===== src/rtl/mem_port_arbiter.sv =====
// Arbiter sharing one single-ported unified memory between instruction fetch and the MEM stage.
// Define MISALIGN_TRAP_EN to trap misaligned half/word data accesses instead of issuing them.
module mem_port_arbiter #(
    parameter int ADDR_W       = 32,
    parameter int MEM_LAT      = 1,
    parameter int MAX_D_STREAK = 2
) (
    input  logic              clk,
    input  logic              rst_n,
    input  logic              if_req,
    input  logic [ADDR_W-1:0] if_addr,
    output logic [31:0]       if_rdata,
    output logic              if_valid,
    input  logic              d_req,
    input  logic              d_we,
    input  logic [1:0]        d_size,
    input  logic              d_unsigned,
    input  logic [ADDR_W-1:0] d_addr,
    input  logic [31:0]       d_wdata,
    output logic [31:0]       d_rdata,
    output logic              d_valid,
    output logic              d_fault,
    output logic              mem_en,
    output logic              mem_we,
    output logic [3:0]        mem_be,
    output logic [ADDR_W-1:0] mem_addr,
    output logic [31:0]       mem_wdata,
    input  logic [31:0]       mem_rdata
);

    typedef enum logic [1:0] {IDLE, ISSUE, WAIT, DONE} state_t;

    localparam logic [3:0] STREAK_MAX = 4'(MAX_D_STREAK);
    localparam logic [2:0] LAT_INIT   = 3'(MEM_LAT - 1);

    state_t            state_q;
    logic [3:0]        streak_q;
    logic [2:0]        latCnt_q;
    logic              grantData_q;
    logic              we_q;
    logic [1:0]        size_q;
    logic              unsigned_q;
    logic [1:0]        addrLo_q;
    logic [31:0]       ifRdata_q;
    logic              ifValid_q;
    logic [31:0]       dRdata_q;
    logic              dValid_q;
    logic              memEn_q;
    logic              memWe_q;
    logic [3:0]        memBe_q;
    logic [ADDR_W-1:0] memAddr_q;
    logic [31:0]       memWdata_q;

    logic              grant;
    logic              dataWins;
    logic              trapD;
    logic [3:0]        streakD;
    logic [3:0]        beD;
    logic [31:0]       wdataD;
    logic [ADDR_W-1:0] addrD;
    logic [31:0]       laneShifted;
    logic [15:0]       halfSel;
    logic [31:0]       loadD;
    logic              unusedIfLow;

    assign unusedIfLow = ^if_addr[1:0];

    // Data wins a tie unless it has already taken MAX_D_STREAK grants in a row over a waiting fetch.
    assign grant    = d_req | if_req;
    assign dataWins = d_req & ~(if_req & (streak_q == STREAK_MAX));
    assign addrD    = dataWins ? {d_addr[ADDR_W-1:2], 2'b00} : {if_addr[ADDR_W-1:2], 2'b00};

    always_comb begin
        streakD = streak_q;
        if (dataWins) begin
            if (if_req && streak_q != STREAK_MAX) begin
                streakD = streak_q + 4'd1;
            end
        end else if (if_req) begin
            streakD = '0;
        end
    end

    always_comb begin
        beD    = 4'b1111;
        wdataD = d_wdata;
        if (dataWins && d_we) begin
            case (d_size)
                2'b00: begin
                    beD    = 4'b0001 << d_addr[1:0];
                    wdataD = {4{d_wdata[7:0]}};
                end
                2'b01: begin
                    beD    = d_addr[1] ? 4'b1100 : 4'b0011;
                    wdataD = {2{d_wdata[15:0]}};
                end
                default: begin
                    beD    = 4'b1111;
                    wdataD = d_wdata;
                end
            endcase
        end
    end

`ifdef MISALIGN_TRAP_EN
    logic misalignD;
    logic dFault_q;

    always_comb begin
        misalignD = 1'b0;
        if (d_size == 2'b01) begin
            misalignD = d_addr[0];
        end else if (d_size[1]) begin
            misalignD = (d_addr[1:0] != 2'b00);
        end
    end

    assign trapD   = dataWins & misalignD;
    assign d_fault = dFault_q;
`else
    assign trapD   = 1'b0;
    assign d_fault = 1'b0;
`endif

    // Loads pick their lane out of the returned word and extend it.
    always_comb begin
        laneShifted = mem_rdata >> {addrLo_q, 3'b000};
        halfSel     = addrLo_q[1] ? mem_rdata[31:16] : mem_rdata[15:0];
        case (size_q)
            2'b00:   loadD = {{24{~unsigned_q & laneShifted[7]}}, laneShifted[7:0]};
            2'b01:   loadD = {{16{~unsigned_q & halfSel[15]}}, halfSel};
            default: loadD = mem_rdata;
        endcase
    end

    always_ff @(posedge clk or negedge rst_n) begin
        if (!rst_n) begin
            state_q     <= IDLE;
            streak_q    <= '0;
            latCnt_q    <= '0;
            grantData_q <= 1'b0;
            we_q        <= 1'b0;
            size_q      <= '0;
            unsigned_q  <= 1'b0;
            addrLo_q    <= '0;
            ifRdata_q   <= '0;
            ifValid_q   <= 1'b0;
            dRdata_q    <= '0;
            dValid_q    <= 1'b0;
            memEn_q     <= 1'b0;
            memWe_q     <= 1'b0;
            memBe_q     <= '0;
            memAddr_q   <= '0;
            memWdata_q  <= '0;
`ifdef MISALIGN_TRAP_EN
            dFault_q    <= 1'b0;
`endif
        end else begin
            case (state_q)
                IDLE: begin
                    if (grant) begin
                        grantData_q <= dataWins;
                        we_q        <= dataWins & d_we;
                        size_q      <= d_size;
                        unsigned_q  <= d_unsigned;
                        addrLo_q    <= dataWins ? d_addr[1:0] : 2'b00;
                        streak_q    <= streakD;
                        if (trapD) begin
                            state_q  <= DONE;
                            dValid_q <= 1'b1;
                            dRdata_q <= '0;
`ifdef MISALIGN_TRAP_EN
                            dFault_q <= 1'b1;
`endif
                        end else begin
                            state_q    <= ISSUE;
                            memEn_q    <= 1'b1;
                            memWe_q    <= dataWins & d_we;
                            memBe_q    <= beD;
                            memAddr_q  <= addrD;
                            memWdata_q <= wdataD;
                        end
                    end
                end
                ISSUE: begin
                    memEn_q <= 1'b0;
                    memWe_q <= 1'b0;
                    if (we_q) begin
                        state_q  <= DONE;
                        dValid_q <= 1'b1;
                    end else begin
                        state_q  <= WAIT;
                        latCnt_q <= LAT_INIT;
                    end
                end
                WAIT: begin
                    if (latCnt_q == 3'd0) begin
                        state_q <= DONE;
                        if (grantData_q) begin
                            dRdata_q <= loadD;
                            dValid_q <= 1'b1;
                        end else begin
                            ifRdata_q <= mem_rdata;
                            ifValid_q <= 1'b1;
                        end
                    end else begin
                        latCnt_q <= latCnt_q - 3'd1;
                    end
                end
                DONE: begin
                    state_q   <= IDLE;
                    ifValid_q <= 1'b0;
                    dValid_q  <= 1'b0;
`ifdef MISALIGN_TRAP_EN
                    dFault_q  <= 1'b0;
`endif
                end
                default: state_q <= IDLE;
            endcase
        end
    end

    assign if_rdata  = ifRdata_q;
    assign if_valid  = ifValid_q;
    assign d_rdata   = dRdata_q;
    assign d_valid   = dValid_q;
    assign mem_en    = memEn_q;
    assign mem_we    = memWe_q;
    assign mem_be    = memBe_q;
    assign mem_addr  = memAddr_q;
    assign mem_wdata = memWdata_q;

endmodule


===== config.mk =====
export PLATFORM = ihp-sg13g2
export DESIGN_NAME = mem_port_arbiter
export DESIGN_NICKNAME = d
export VERILOG_FILES = /design/src/rtl/mem_port_arbiter.sv
export SDC_FILE = /design/constraint.sdc
export NUM_CORES = 1
export LEC_CHECK = 0
export ABC_AREA = 0
export CAP_MARGIN = 20
export CORE_MARGIN = 30
export CORE_UTILIZATION = 47
export DETAILED_ROUTE_END_ITERATION = 16
export DONT_BUFFER_PORTS = 1
export GPL_TIMING_DRIVEN = 0
export PLACE_DENSITY = 0.71
export SYNTH_ARGS = -nofsm -noshare
export SYNTH_HDL_FRONTEND = slang
export SYNTH_SLANG_ARGS = --single-unit
export TNS_END_PERCENT = 30

===== constraint.sdc =====
create_clock -name clk -period 2.62 [get_ports clk]
set_clock_uncertainty 0.2 [all_clocks]
set_input_delay 0.131 -clock clk [delete_from_list [all_inputs] [get_ports clk]]
set_output_delay 0.131 -clock clk [all_outputs]
set_load 0.02 [all_outputs]

; ---- Word level (Yosys, flattened, before mapping)
; Cells that the tools add are included.
; W data, S select, Z words.
[totals]
reg_bits = 152
inputBits = 136
output_inout_bits = 137
[classes]
n_addsub = 2
eq_ne = 15
n_shift = 2
n_mux = 30
bitwise_logic = 10
n_reduce_logical = 19
[op_table]
columns = op, n
row1 = $pmux W32 S2, 2
row2 = $mux W32, 2
row3 = $shr A32 B5 Y8, 1
row4 = $mux W4, 5
row5 = $mux W16, 1
row6 = $ne A2 B2 Y1 const B, 7
row7 = $reduce_and A3 Y1, 4
row8 = $mux W1, 8
row9 = $pmux W2 S4, 1
row10 = $pmux W4 S2, 1
row11 = $reduce_and A4 Y1, 2
row12 = $reduce_bool A2 Y1, 4
row13 = $eq A2 B1 Y1 const B, 3
row14 = $logic_not A2 Y1, 3
row15 = $mux W2, 3
row16 = $mux W3, 2
row17 = $pmux W1 S2, 3
row18 = $pmux W3 S2, 1
row19 = $reduce_and A2 Y1, 3
row20 = $and A1 B1 Y1, 5
row21 = $add A4 B1 Y4 const B, 1
row22 = $eq A2 B2 Y1 const B, 2
row23 = $eq A4 B2 Y1 const B, 1
row24 = $ne A4 B2 Y1 const B, 1
row25 = other kinds (8), 12

; ---- Depth between registers and ports, before layout
; Gate-level depths: netlist of the first run.
[logic_depth]
word_depth = 7
ltp_mapped = 8
mapped_depth_nobuf = 4

; ---- Worst setup path after synthesis of the first run
; Ideal clock, no wire load.
[synth_path]
path_type = reg2reg
startpoint = register latCnt_q[0]
endpoint = register ifRdata_q[0] (netlist: if_rdata[0])
t_arrival_ns = 0.959
required_time_ns = 2.298
setup_slack_ns = 1.339
path_stages_with_launch = 6
n_path_buf = 2
synth_period_minus_slack_ns = 1.281
cell_sequence = dfrbpq_1 -> or3_1 -> buf_2 -> nor3_2 -> buf_8 -> mux2_1
[synth_via]
elab_chain_cells = 2
[synth_lines]
columns = item, line
row1 = "start, declared", 38  ; logic [2:0] latCnt_q;
row2 = "start signal, assigned", 207  ; latCnt_q <= latCnt_q - 3'd1;
row3 = $logic_not A3 Y1, 197  ; if (latCnt_q == 3'd0) begin
row4 = $reduce_and A3 Y1 (no line), n/a
row5 = "end signal, assigned", 203  ; ifRdata_q <= mem_rdata;
row6 = "end, declared", 44  ; logic [31:0] ifRdata_q;
; No other way between the ends.
; A chain may end at the register's enable or synchronous reset.

; ---- Worst setup path in the final report of the first run
[layout_path]
startpoint = register streak_q[1]
endpoint = register memAddr_q[23] (netlist: mem_addr[23])
[layout_via]
elab_chain_cells = 5
[layout_lines]
columns = item, line
row1 = "start, declared", 37  ; logic [3:0] streak_q;
row2 = "start signal, assigned", 167  ; streak_q <= streakD;
row3 = $eq A4 B2 Y1, 70  ; assign dataWins = d_req & ~(if_req & (streak_q == STREAK_MAX));
row4 = $and A1 B1 Y1, 70
row5 = $not A1 Y1, 70
row6 = $and A1 B1 Y1, 70
row7 = $mux W32, 71  ; assign addrD = dataWins ? {d_addr[ADDR_W-1:2], 2'b00} : {if_addr[ADDR_W-1:2], 2'b00};
row8 = "end signal, assigned", 180  ; memAddr_q <= addrD;
row9 = "end, declared", 51  ; logic [ADDR_W-1:0] memAddr_q;
; No other way between the ends.

==> results of run 1 <==
==> layer usage <==
layer	vias to the layer above	share of wire	track usage
Metal5	-	0.0010	0
Metal4	8	0.069	0.0119
Metal2	3677	0.49	0.263
Metal1	3487	-	-
Metal3	426	0.44	0.165
==> cells in the final DEF (no fill, tap or decap), drive strengths merged <==
master,instances
nand2b,5
nand3,10
nor2,19
and3,11
dlygate4sd3,159
and2,34
or4,1
nand4,2
or3,1
xor2,1
nor3,32
a21oi,83
nand2,61
or2,11
buf,190
tielo,3
nand3b,2
dfrbpq,150
nor2b,10
inv,72
o21ai,119
a22oi,39
a21o,8
mux2,53
a221oi,14
nor4,5
==> area by class of cell <==
type | instances | area (um2) | area share
Inverter | 62 | 337 | 0.0182
Tie cell | 3 | 21.8 | 0.00117
Clock buffer | 49 | 1500 | 0.0811
Sequential cell | 150 | 7350 | 0.396
Clock inverter | 10 | 54.4 | 0.00293
Timing Repair Buffer | 224 | 3140 | 0.169
Buffer | 76 | 797 | 0.0429
Multi-Input combinational cell | 521 | 5350 | 0.288
==> stage by stage <==
stage / worst slack [ns] / hold WS (ns)
6_report: 0.357 / 0.0173
5_1_grt: 0.253 / 0.0130
4_1_cts: 0.390 / -0.241
3_5_place_dp: 0.738 / 0.0468
3_3_place_gp: 1.14 / 0.0435
2_1_floorplan: 1.34 / 0.0280
==> timing repair <==
action / CTS / global route
hold buffers: 157 / 4
gates resized for setup: 0 / 0
endpoints found under the hold margin: 292 / 85
==> sequential cells by signal, summed over array words and instances (netlist names), 2 cells and up <==
signal,flops
addrLo_q,2
d_rdata,32
if_rdata,32
latCnt_q,3
mem_addr,30
mem_be,4
mem_wdata,32
size_q,2
state_q,2
streak_q,4
==> Yosys cell counts, drive strengths merged <==
cell type	instances
or4	1
nand3	10
nor2	19
nand4	2
o21ai	119
or2	11
nand2	61
inv	62
and3	11
nand3b	2
dfrbpq	150
tielo	1
and2	34
a21oi	83
buf	76
mux2	53
nor4	5
a21o	8
nor2b	10
a22oi	39
nand2b	5
xor2	1
a221oi	14
nor3	32
or3	1
==> power breakdown <==
group,switching [mW],internal (mW),total [mW]
clock network,0.832,1.82,2.65
registers,1.18,4.56,5.74
logic,1.35,1.60,2.95
total,3.36,7.98,11.3
==> final timing paths <==
path                                              start                        to  slack, ns
worst max-delay path            streak_q[1]$_DFFE_PN0P_  mem_addr[23]$_DFFE_PN0P_       0.36
worst min-delay path                      mem_rdata[23]    d_rdata[7]$_DFFE_PN0P_       0.02
worst max register to register  streak_q[1]$_DFFE_PN0P_  mem_addr[23]$_DFFE_PN0P_       0.36
worst min register to register  latCnt_q[2]$_DFFE_PN0P_   latCnt_q[2]$_DFFE_PN0P_       0.09
max in group asynchronous                         rst_n  mem_addr[10]$_DFFE_PN0P_       0.59
min in group asynchronous                         rst_n  mem_wdata[0]$_DFFE_PN0P_       0.28
==> worst max-delay path: stages (launching register included) <==
cell and delay (ns):
dfrbpq_1 0.23, nor2b_1 0.18, and3_1 0.15, buf_2 0.11, buf_8 0.09, buf_1 0.22
buf_8 0.14, buf_1 0.18, o21ai_1 0.10, a22oi_1 0.13, dlygate4sd3_1 0.41
==> logic make-up (layout without fill, tap and decap cells) <==
| group | Yosys count | in the layout |
|---|---|---|
| simple gates | 204 | 204 |
| xor+xnor | 1 | 1 |
| compound gates | 263 | 263 |
| other cells | 1 | 3 |
| buf+inv | 138 | 421 |
| flops | 150 | 150 |
| mux | 53 | 53 |
==> impl_metrics.csv, run 1 <==
group,metric,value,unit
run_status,outcome,"finished, violations left",
run_status,violations,"fanout limit",
layout,fillerInstances,1273,
layout,syn2layout_area_growth,34.1,%
sta,setup_viol,0,
global_route,grt_pass1_wl,63900,um
layout,instances_no_fill,1095,
synthesis,synth_cell_types,33,
layout,post-route-util,0.638,
worst_setup_path,crit_required,2.67,ns
power,ir_drop,7.72,mV
detailed_routing,drtIter0Drc,802,
min_path,hold_depth,4,
clock_tree,htreeDepth,5,
sta,fin_crit_sh,0.864,
clock_tree,post-cts-setup-buffer-count,0,
detailed_routing,dr.pass1.iters,5,
detailed_routing,wirelength,44400,um
power,p_total,11.3,mW
power,powerDensity,611,mW/mm2
global_route,grt_pass1_vias,7603,
layout,nNetsFinal,1223,
synthesis,syn_inst,810,
worst_setup_path,path_max_fanout,8,
clock_tree,cts_max_path_buffers,3,
global_route,grt_max_degree,151,
sta,drv_fanout,4,
floorplanning,initial_utilization,0.476,
floorplanning,rows,45,
synthesis,ys_warn_count,1,
synthesis,synth_top_area_frac,0.531,
clock_tree,cts_tree,"done",
placement,dp_hpwl,30800,um
synthesis,synthMuxAreaShare,0.0695,
clock_tree,clock_latency,0.37,ns
clock_tree,root_buffer,"buf_8",
power,leakage,849,nW
floorplanning,die_area,0.0536,mm2
clock_tree,numCtsBuffers,49,
layout,diodes,0,
worst_setup_path,cp-start-kind,"flip-flop",
detailed_routing,wire_per_inst,40.5,um
sta,rsz0062_at_grt,"false",
detailed_routing,final_antenna_net_count,0,
global_route,antenna_found_initial,1,
layout,drive_gt1_frac,0.0959,
worst_setup_path,end_kind,"flip-flop",
sta,slew_headroom,0.649,
layout,final_cell_area,0.0186,mm2
synthesis,synth_area_leader_cell,"dfrbpq_1",
detailed_routing,vias_per_cell,6.94,
sta,tightest_slew,0.880,ns
synthesis,ys_seq_area_frac,0.531,
worst_setup_path,worst-r2r-cell-count,10,
min_path,hold_path_class,"input pin to flip-flop",
detailed_routing,vias,7598,
placement,portBuffers,0,
synthesis,synth_compound_area_frac,0.185,
run,max-cap-violations,0,
detailed_routing,wl_metal4,3050,um
floorplanning,dieHeight,232,um
worst_setup_path,crit_type,"flip-flop to flip-flop",
sta,slew_viol_final,0,
sta,fin_tns_setup,0,ns
detailed_routing,wl_metal2,21700,um
synthesis,ys_top_cells_by_area,"dfrbpq_1 (53%), o21ai_1 (7.8%), mux2_1 (6.9%)",
synthesis,synthSimpleGateAreaFrac,0.130,
synthesis,netlist_area,0.0138,mm2
detailed_routing,drc,0,
global_route,overflow,0,
global_route,groute.usage.overall,0.107,
floorplanning,dieWidth,232,um
floorplanning,tap_cells,0,
placement,dp.cells,875,
placement,placed_area,0.0143,mm2
synthesis,synth_xor_area_frac,0.00105,
clock_tree,clock-sinks,150,
sta,hold_violations,0,
placement,place_congestion,0.613,
worst_setup_path,cp.arrival,2.31,ns
sta,fmax,0.442,GHz
synthesis,synth_comb_area_leader,"compound AO/OA/AOI/OAI gates",
synthesis,ys_seq_elements,150,
detailed_routing,wl_metal3,19600,um
clock_tree,path_clk_slew,0.03,ns
sta,fin_crit,2.26,ns
floorplanning,core-area,0.0291,mm2
synthesis,avgSynthCellArea,17.1,um2
floorplanning,io_pins,273,
No activity file was read; power rests on OpenSTA's default activity.
==> run 2: changes to the inputs <==
--- a/config.mk
+++ b/config.mk
@@ -9,10 +9,12 @@
 export CAP_MARGIN = 20
 export CORE_MARGIN = 30
 export CORE_UTILIZATION = 47
+export CTS_BUF_LIST = sg13g2_buf_8
 export DETAILED_ROUTE_END_ITERATION = 16
 export DONT_BUFFER_PORTS = 1
 export GPL_TIMING_DRIVEN = 0
 export PLACE_DENSITY = 0.71
+export RECOVER_POWER = 25
 export SYNTH_ARGS = -nofsm -noshare
 export SYNTH_HDL_FRONTEND = slang
 export SYNTH_SLANG_ARGS = --single-unit
==> run 2 against run 1 <==
Total power shrank 5.1%; combinational power is 2% lower; worst setup slack better by 0.028 ns; design area shrank 2.7%; register-to-register slack better by 0.03 ns; first-iteration DRC count decreased by 13%; the run ends with capacitance limit, fanout limit unresolved; sequential share of layout area grew 1.1 points; routed wire length down 1.2%; largest power group unchanged; maximum frequency increased by 1.3%.
==> impl_metrics.csv, run 2 (same netlist as run 1, synthesis figures left out) <==
group,metric,value,unit
global_route,grt_pass1_wl,63100,um
global_route,grt_pass1_vias,7488,
worst_setup_path,crit_path_cell_trace,"nor2b_1 > and3_1 > buf_2 > buf_8 > buf_1 > buf_8 > buf_1 > o21ai_1 > a22oi_1 > dlygate4sd3_1",
global_route,overflow,0,
power,powerDensity,596,mW/mm2
global_route,grt_max_degree,151,
detailed_routing,drc,0,
clock_tree,cts_max_path_buffers,3,
floorplanning,core-area,0.0291,mm2
global_route,groute.usage.overall,0.106,
placement,placed_area,0.0143,mm2
detailed_routing,final_antenna_net_count,0,
worst_setup_path,slowest_stage,"dlygate4sd3_1",
clock_tree,root_buffer,"buf_8",
min_path,hold_path_class,"input pin to flip-flop",
layout,drive_gt1_frac,0.0965,
detailed_routing,drtIter0Drc,697,
clock_tree,numCtsBuffers,49,
clock_tree,post-cts-setup-buffer-count,0,
sta,fin_ws,0.385,ns
sta,fmax,0.447,GHz
worst_setup_path,rrSetupSlack,0.39,ns
placement,dp_hpwl,30800,um
sta,tightest_slew,1.35,ns
sta,rsz0062_at_grt,"false",
worst_setup_path,cp.arrival,2.22,ns
clock_tree,cts_tree,"done",
min_path,min_from,"d_size[0]",
worst_setup_path,crit_required,2.60,ns
sta,fin_crit,2.23,ns
detailed_routing,wire_per_inst,40.3,um
clock_tree,cts-resized-gates,0,
floorplanning,dieWidth,232,um
worst_setup_path,worstSetupStartpoint,"streak_q[1]$_DFFE_PN0P_",
placement,place_congestion,0.613,
worst_setup_path,r2r-start,"streak_q[1]$_DFFE_PN0P_",
sta,fin_tns_setup,0,ns
layout,diodes,0,
layout,nNetsFinal,1216,
layout,final_cell_area,0.0181,mm2
floorplanning,die_area,0.0536,mm2
floorplanning,io_pins,273,
clock_tree,clock_latency,0.31,ns
detailed_routing,wirelength,43900,um
clock_tree,htreeDepth,5,
layout,final_cell_mix,"dlygate4sd3_1 (152), dfrbpq_1 (150), o21ai_1 (119)",
worst_setup_path,crit_type,"flip-flop to flip-flop",
sta,slew_headroom,0.460,
power,ir_drop,14.7,mV
layout,post-route-util,0.621,
power,leakage,860,nW
clock_tree,cts_hold_buf,151,
layout,final_common_cell,"dlygate4sd3_1",
worst_setup_path,path_max_fanout,8,
detailed_routing,vias_per_cell,6.92,
detailed_routing,vias,7532,
global_route,antenna_found_initial,1,
floorplanning,tap_cells,0,
sta,slew_viol_final,0,
worst_setup_path,end_kind,"flip-flop",
run_status,violations,"capacitance limit, fanout limit",
sta,drv_fanout,3,
sta,setup_viol,0,
sta,hold_violations,0,
detailed_routing,dr.pass1.iters,5,
clock_tree,clock-sinks,150,
floorplanning,rows,45,
placement,portBuffers,0,
worst_setup_path,cp-start-kind,"flip-flop",
placement,post-place-ws,0.738,ns
run_status,outcome,"finished, violations left",
floorplanning,dieHeight,232,um
floorplanning,initial_utilization,0.476,
clock_tree,path_clk_slew,0.03,ns
sta,fin_crit_sh,0.853,
run,max-cap-violations,1,
layout,syn2layout_area_growth,30.5,%
worst_setup_path,cpPeakStageDelay,0.39,ns
## run 2: cell count changes in the layout (fill, tap and decap cells not counted)
| cell | previous run | this run |
|---|---|---|
| buf_8 | 41 | 57 |
| dlygate4sd3_1 | 159 | 152 |
| buf_2 | 31 | 32 |
| buf_16 | 18 | 1 |
## run 2: layout make-up
class | count | area [um2]
inverter | 62 | 337
sequential | 150 | 7350
buffer | 76 | 797
clock buffer | 49 | 1160
clock inverter | 10 | 54.4
timing repair buffer | 217 | 2990
multi-input combinational | 521 | 5350
fill | 1334 | 11000
tie | 3 | 21.8
## run 2: critical path, delay by kind of cell, from the launching register on
kind	cells	cell delay, ns
and+or+nand+nor	2	0.33
AOI/OAI and AO/OA	2	0.23
DFF	1	0.22
buffers and inverters	6	1.13
## run 2: metrics by stage
stage	instances	power, mW	hold WS [ns]
after CTS	1085	10.6	-0.179
after detailed placement	875	7.84	0.0468
after global routing	1088	11.2	0.00259
final	1088	10.8	0.0282
after floorplan	812	6.97	0.0280
after global placement	812	7.66	0.0435
## run 2: routing by layer
layer	routed length [um]	global-route usage	vias up
Metal3	19600	0.165	393
Metal1	-	-	3476
Metal2	21100	0.263	3661
Metal5	24	0	-
Metal4	3090	0.00627	2
## run 2: path summary, 6_finish.rpt
check                                                  to  depth (start not counted)
max in group asynchronous        mem_addr[22]$_DFFE_PN0P_                          3
min in group asynchronous       mem_wdata[12]$_DFFE_PN0P_                          2
worst max register to register   mem_addr[27]$_DFFE_PN0P_                         10
worst max-delay path             mem_addr[27]$_DFFE_PN0P_                         10
worst min-delay path             mem_wdata[8]$_DFFE_PN0P_                          4
worst min register to register    latCnt_q[2]$_DFFE_PN0P_                          1
## run 2: report_power, final
group          switching, mW  internal (mW)
clock                  0.755           1.38
combinational           1.33           1.56
sequential              1.17           4.57
total                   3.26           7.50
==> run 3: changes to the inputs <==
--- a/config.mk
+++ b/config.mk
@@ -13,6 +13,7 @@
 export DETAILED_ROUTE_END_ITERATION = 16
 export DONT_BUFFER_PORTS = 1
 export GPL_TIMING_DRIVEN = 0
+export HOLD_SLACK_MARGIN = 0.12
 export PLACE_DENSITY = 0.71
 export RECOVER_POWER = 25
 export SYNTH_ARGS = -nofsm -noshare
==> run 3 against run 2 <==
The flow still finishes with violations (capacitance limit, fanout limit); core utilization rose by 2.1 points; non-clock buffer count rose by 39; count of clock-buffer cells in the layout did not move; sequential power barely moved; sequential cell count did not move.
==> impl_metrics.csv, run 3 (same netlist as run 1, synthesis figures left out) <==
group,metric,value,unit
power,p_total,10.9,mW
detailed_routing,drtIter0Drc,824,
sta,fmax,0.388,GHz
floorplanning,core-area,0.0291,mm2
worst_setup_path,critical-path-top-delay-family,"buffers and inverters",
run,max-cap-violations,1,
clock_tree,clock_latency,0.31,ns
floorplanning,dieHeight,232,um
global_route,grt_pass1_wl,66200,um
placement,portBuffers,0,
floorplanning,initial_utilization,0.476,
detailed_routing,dr.pass1.iters,5,
sta,rsz0062_at_grt,"false",
detailed_routing,wire_per_inst,41.5,um
worst_setup_path,cp-start-kind,"flip-flop",
power,leakage,849,nW
sta,fin_crit_sh,0.983,
min_path,hold_path_class,"flip-flop to flip-flop",
sta,slew_headroom,0.473,
worst_setup_path,critPathBufInv,7,
global_route,grt_pass1_vias,7722,
worst_setup_path,cpPeakStageDelay,0.43,ns
detailed_routing,wirelength,46800,um
layout,final_common_cell,"dlygate4sd3_1",
worst_setup_path,cp.arrival,2.57,ns
run_status,outcome,"finished, violations left",
clock_tree,cts_max_path_buffers,3,
layout,nNetsFinal,1255,
floorplanning,tap_cells,0,
detailed_routing,vias_per_cell,7.09,
clock_tree,numCtsBuffers,49,
run_status,violations,"capacitance limit, fanout limit",
clock_tree,clock-sinks,150,
clock_tree,path_clk_slew,0.03,ns
sta,fin_tns_setup,0,ns
placement,dp_hpwl,30800,um
worst_setup_path,crit_type,"flip-flop to flip-flop",
global_route,antenna_found_initial,0,
placement,place_congestion,0.613,
worst_setup_path,slowest_stage,"dlygate4sd3_1",
power,ir_drop,15.4,mV
floorplanning,die_area,0.0536,mm2
worst_setup_path,end_kind,"flip-flop",
layout,final_cell_mix,"dlygate4sd3_1 (190), dfrbpq_1 (150), o21ai_1 (119)",
detailed_routing,drc,0,
sta,drv_fanout,3,
global_route,overflow,0,
layout,diodes,0,
global_route,grt_max_degree,151,
clock_tree,cts_tree,"done",
power,powerDensity,586,mW/mm2
global_route,groute.usage.overall,0.111,
sta,fin_crit,2.58,ns
clock_tree,root_buffer,"buf_8",
floorplanning,dieWidth,232,um
floorplanning,io_pins,273,
sta,tightest_slew,1.32,ns
detailed_routing,final_antenna_net_count,0,
floorplanning,rows,45,
worst_setup_path,crit_required,2.61,ns
layout,syn2layout_area_growth,34.8,%
sta,hold_violations,0,
worst_setup_path,path_max_fanout,8,
clock_tree,htreeDepth,5,
worst_setup_path,crit_path_cell_trace,"nor2b_1 > and3_1 > buf_2 > buf_8 > buf_2 > buf_8 > buf_1 > o21ai_1 > dlygate4sd3_1 > a22oi_1 > dlygate4sd3_1",
layout,drive_gt1_frac,0.0941,
detailed_routing,vias,7987,
layout,fillerInstances,1234,
sta,setup_viol,0,
sta,slew_viol_final,0,
==> run 3: changes by cell type in the layout (fill, tap and decap cells not counted) <==
cell and delta:
buf_2 +1, buf_4 +1, buf_16 -1, dlygate4sd3_1 +38
==> run 3: repair_timing <==
action                                 4_1_cts  5_1_grt
hold buffers                               188        5
setup buffers                                0        0
endpoints found under the hold margin      295       59
resized for setup                            0        1
setup endpoints to repair                    0        5
==> run 3: worst paths after layout <==
| check | start | end | slack [ns] | cells after the start |
|---|---|---|---|---|
| worst max register to register | streak_q[1]$_DFFE_PN0P_ | mem_addr[23]$_DFFE_PN0P_ | 0.04 | 11 |
| max in group asynchronous | rst_n | d_rdata[11]$_DFFE_PN0P_ | 0.41 | 4 |
| worst min-delay path | latCnt_q[1]$_DFFE_PN0P_ | latCnt_q[1]$_DFFE_PN0P_ | 0.11 | 1 |
| worst max-delay path | streak_q[1]$_DFFE_PN0P_ | mem_addr[23]$_DFFE_PN0P_ | 0.04 | 11 |
| worst min register to register | latCnt_q[1]$_DFFE_PN0P_ | latCnt_q[1]$_DFFE_PN0P_ | 0.11 | 1 |
| min in group asynchronous | rst_n | if_rdata[31]$_DFFE_PN0P_ | 1.32 | 2 |
==> run 3: metrics by stage <==
stage	setup slack, ns	instance area [um2]	std cells	hold slack [ns]	util
after floorplan	1.34	13900	812	0.0280	-
after global placement	1.14	13900	812	0.0435	0.477
after detailed placement	0.738	14300	875	0.0468	0.492
after CTS	0.124	18600	1122	-0.179	0.640
after global routing	0.00883	18700	1127	0.127	0.642
final	0.0444	18700	1127	0.107	0.642
==> run 3: final cells by class <==
cell class              count  area [um2]  area share
plain buffers              76         797      0.0427
clock buffers              49        1160      0.0620
clock inverters            10        54.4     0.00292
inverters                  62         337      0.0181
multi-input cells         521        5350       0.287
flip-flops and latches    150        7350       0.394
tie cells                   3        21.8     0.00117
repair buffers            256        3590       0.193
==> run 3: where the power goes <==
group / internal, mW / switching (mW)
Clock: 1.38 / 0.774
Sequential: 4.57 / 1.20
Combinational: 1.62 / 1.38
Total: 7.57 / 3.36
==> run 3: worst reg2reg max path, stage by stage (launching register included) <==
cell and delay [ns]:
dfrbpq_1 0.22, nor2b_1 0.18, and3_1 0.15, buf_2 0.11, buf_8 0.09, buf_2 0.15
buf_8 0.11, buf_1 0.18, o21ai_1 0.13, dlygate4sd3_1 0.43, a22oi_1 0.10, dlygate4sd3_1 0.40
==> run 3: layer usage <==
metal	wire length [um]	share of wire	GRT usage	up-vias
Metal4	4420	0.094	0.0143	10
Metal5	32	0.00068	0	-
Metal2	21900	0.47	0.274	3865
Metal1	-	-	-	3550
Metal3	20400	0.44	0.170	562
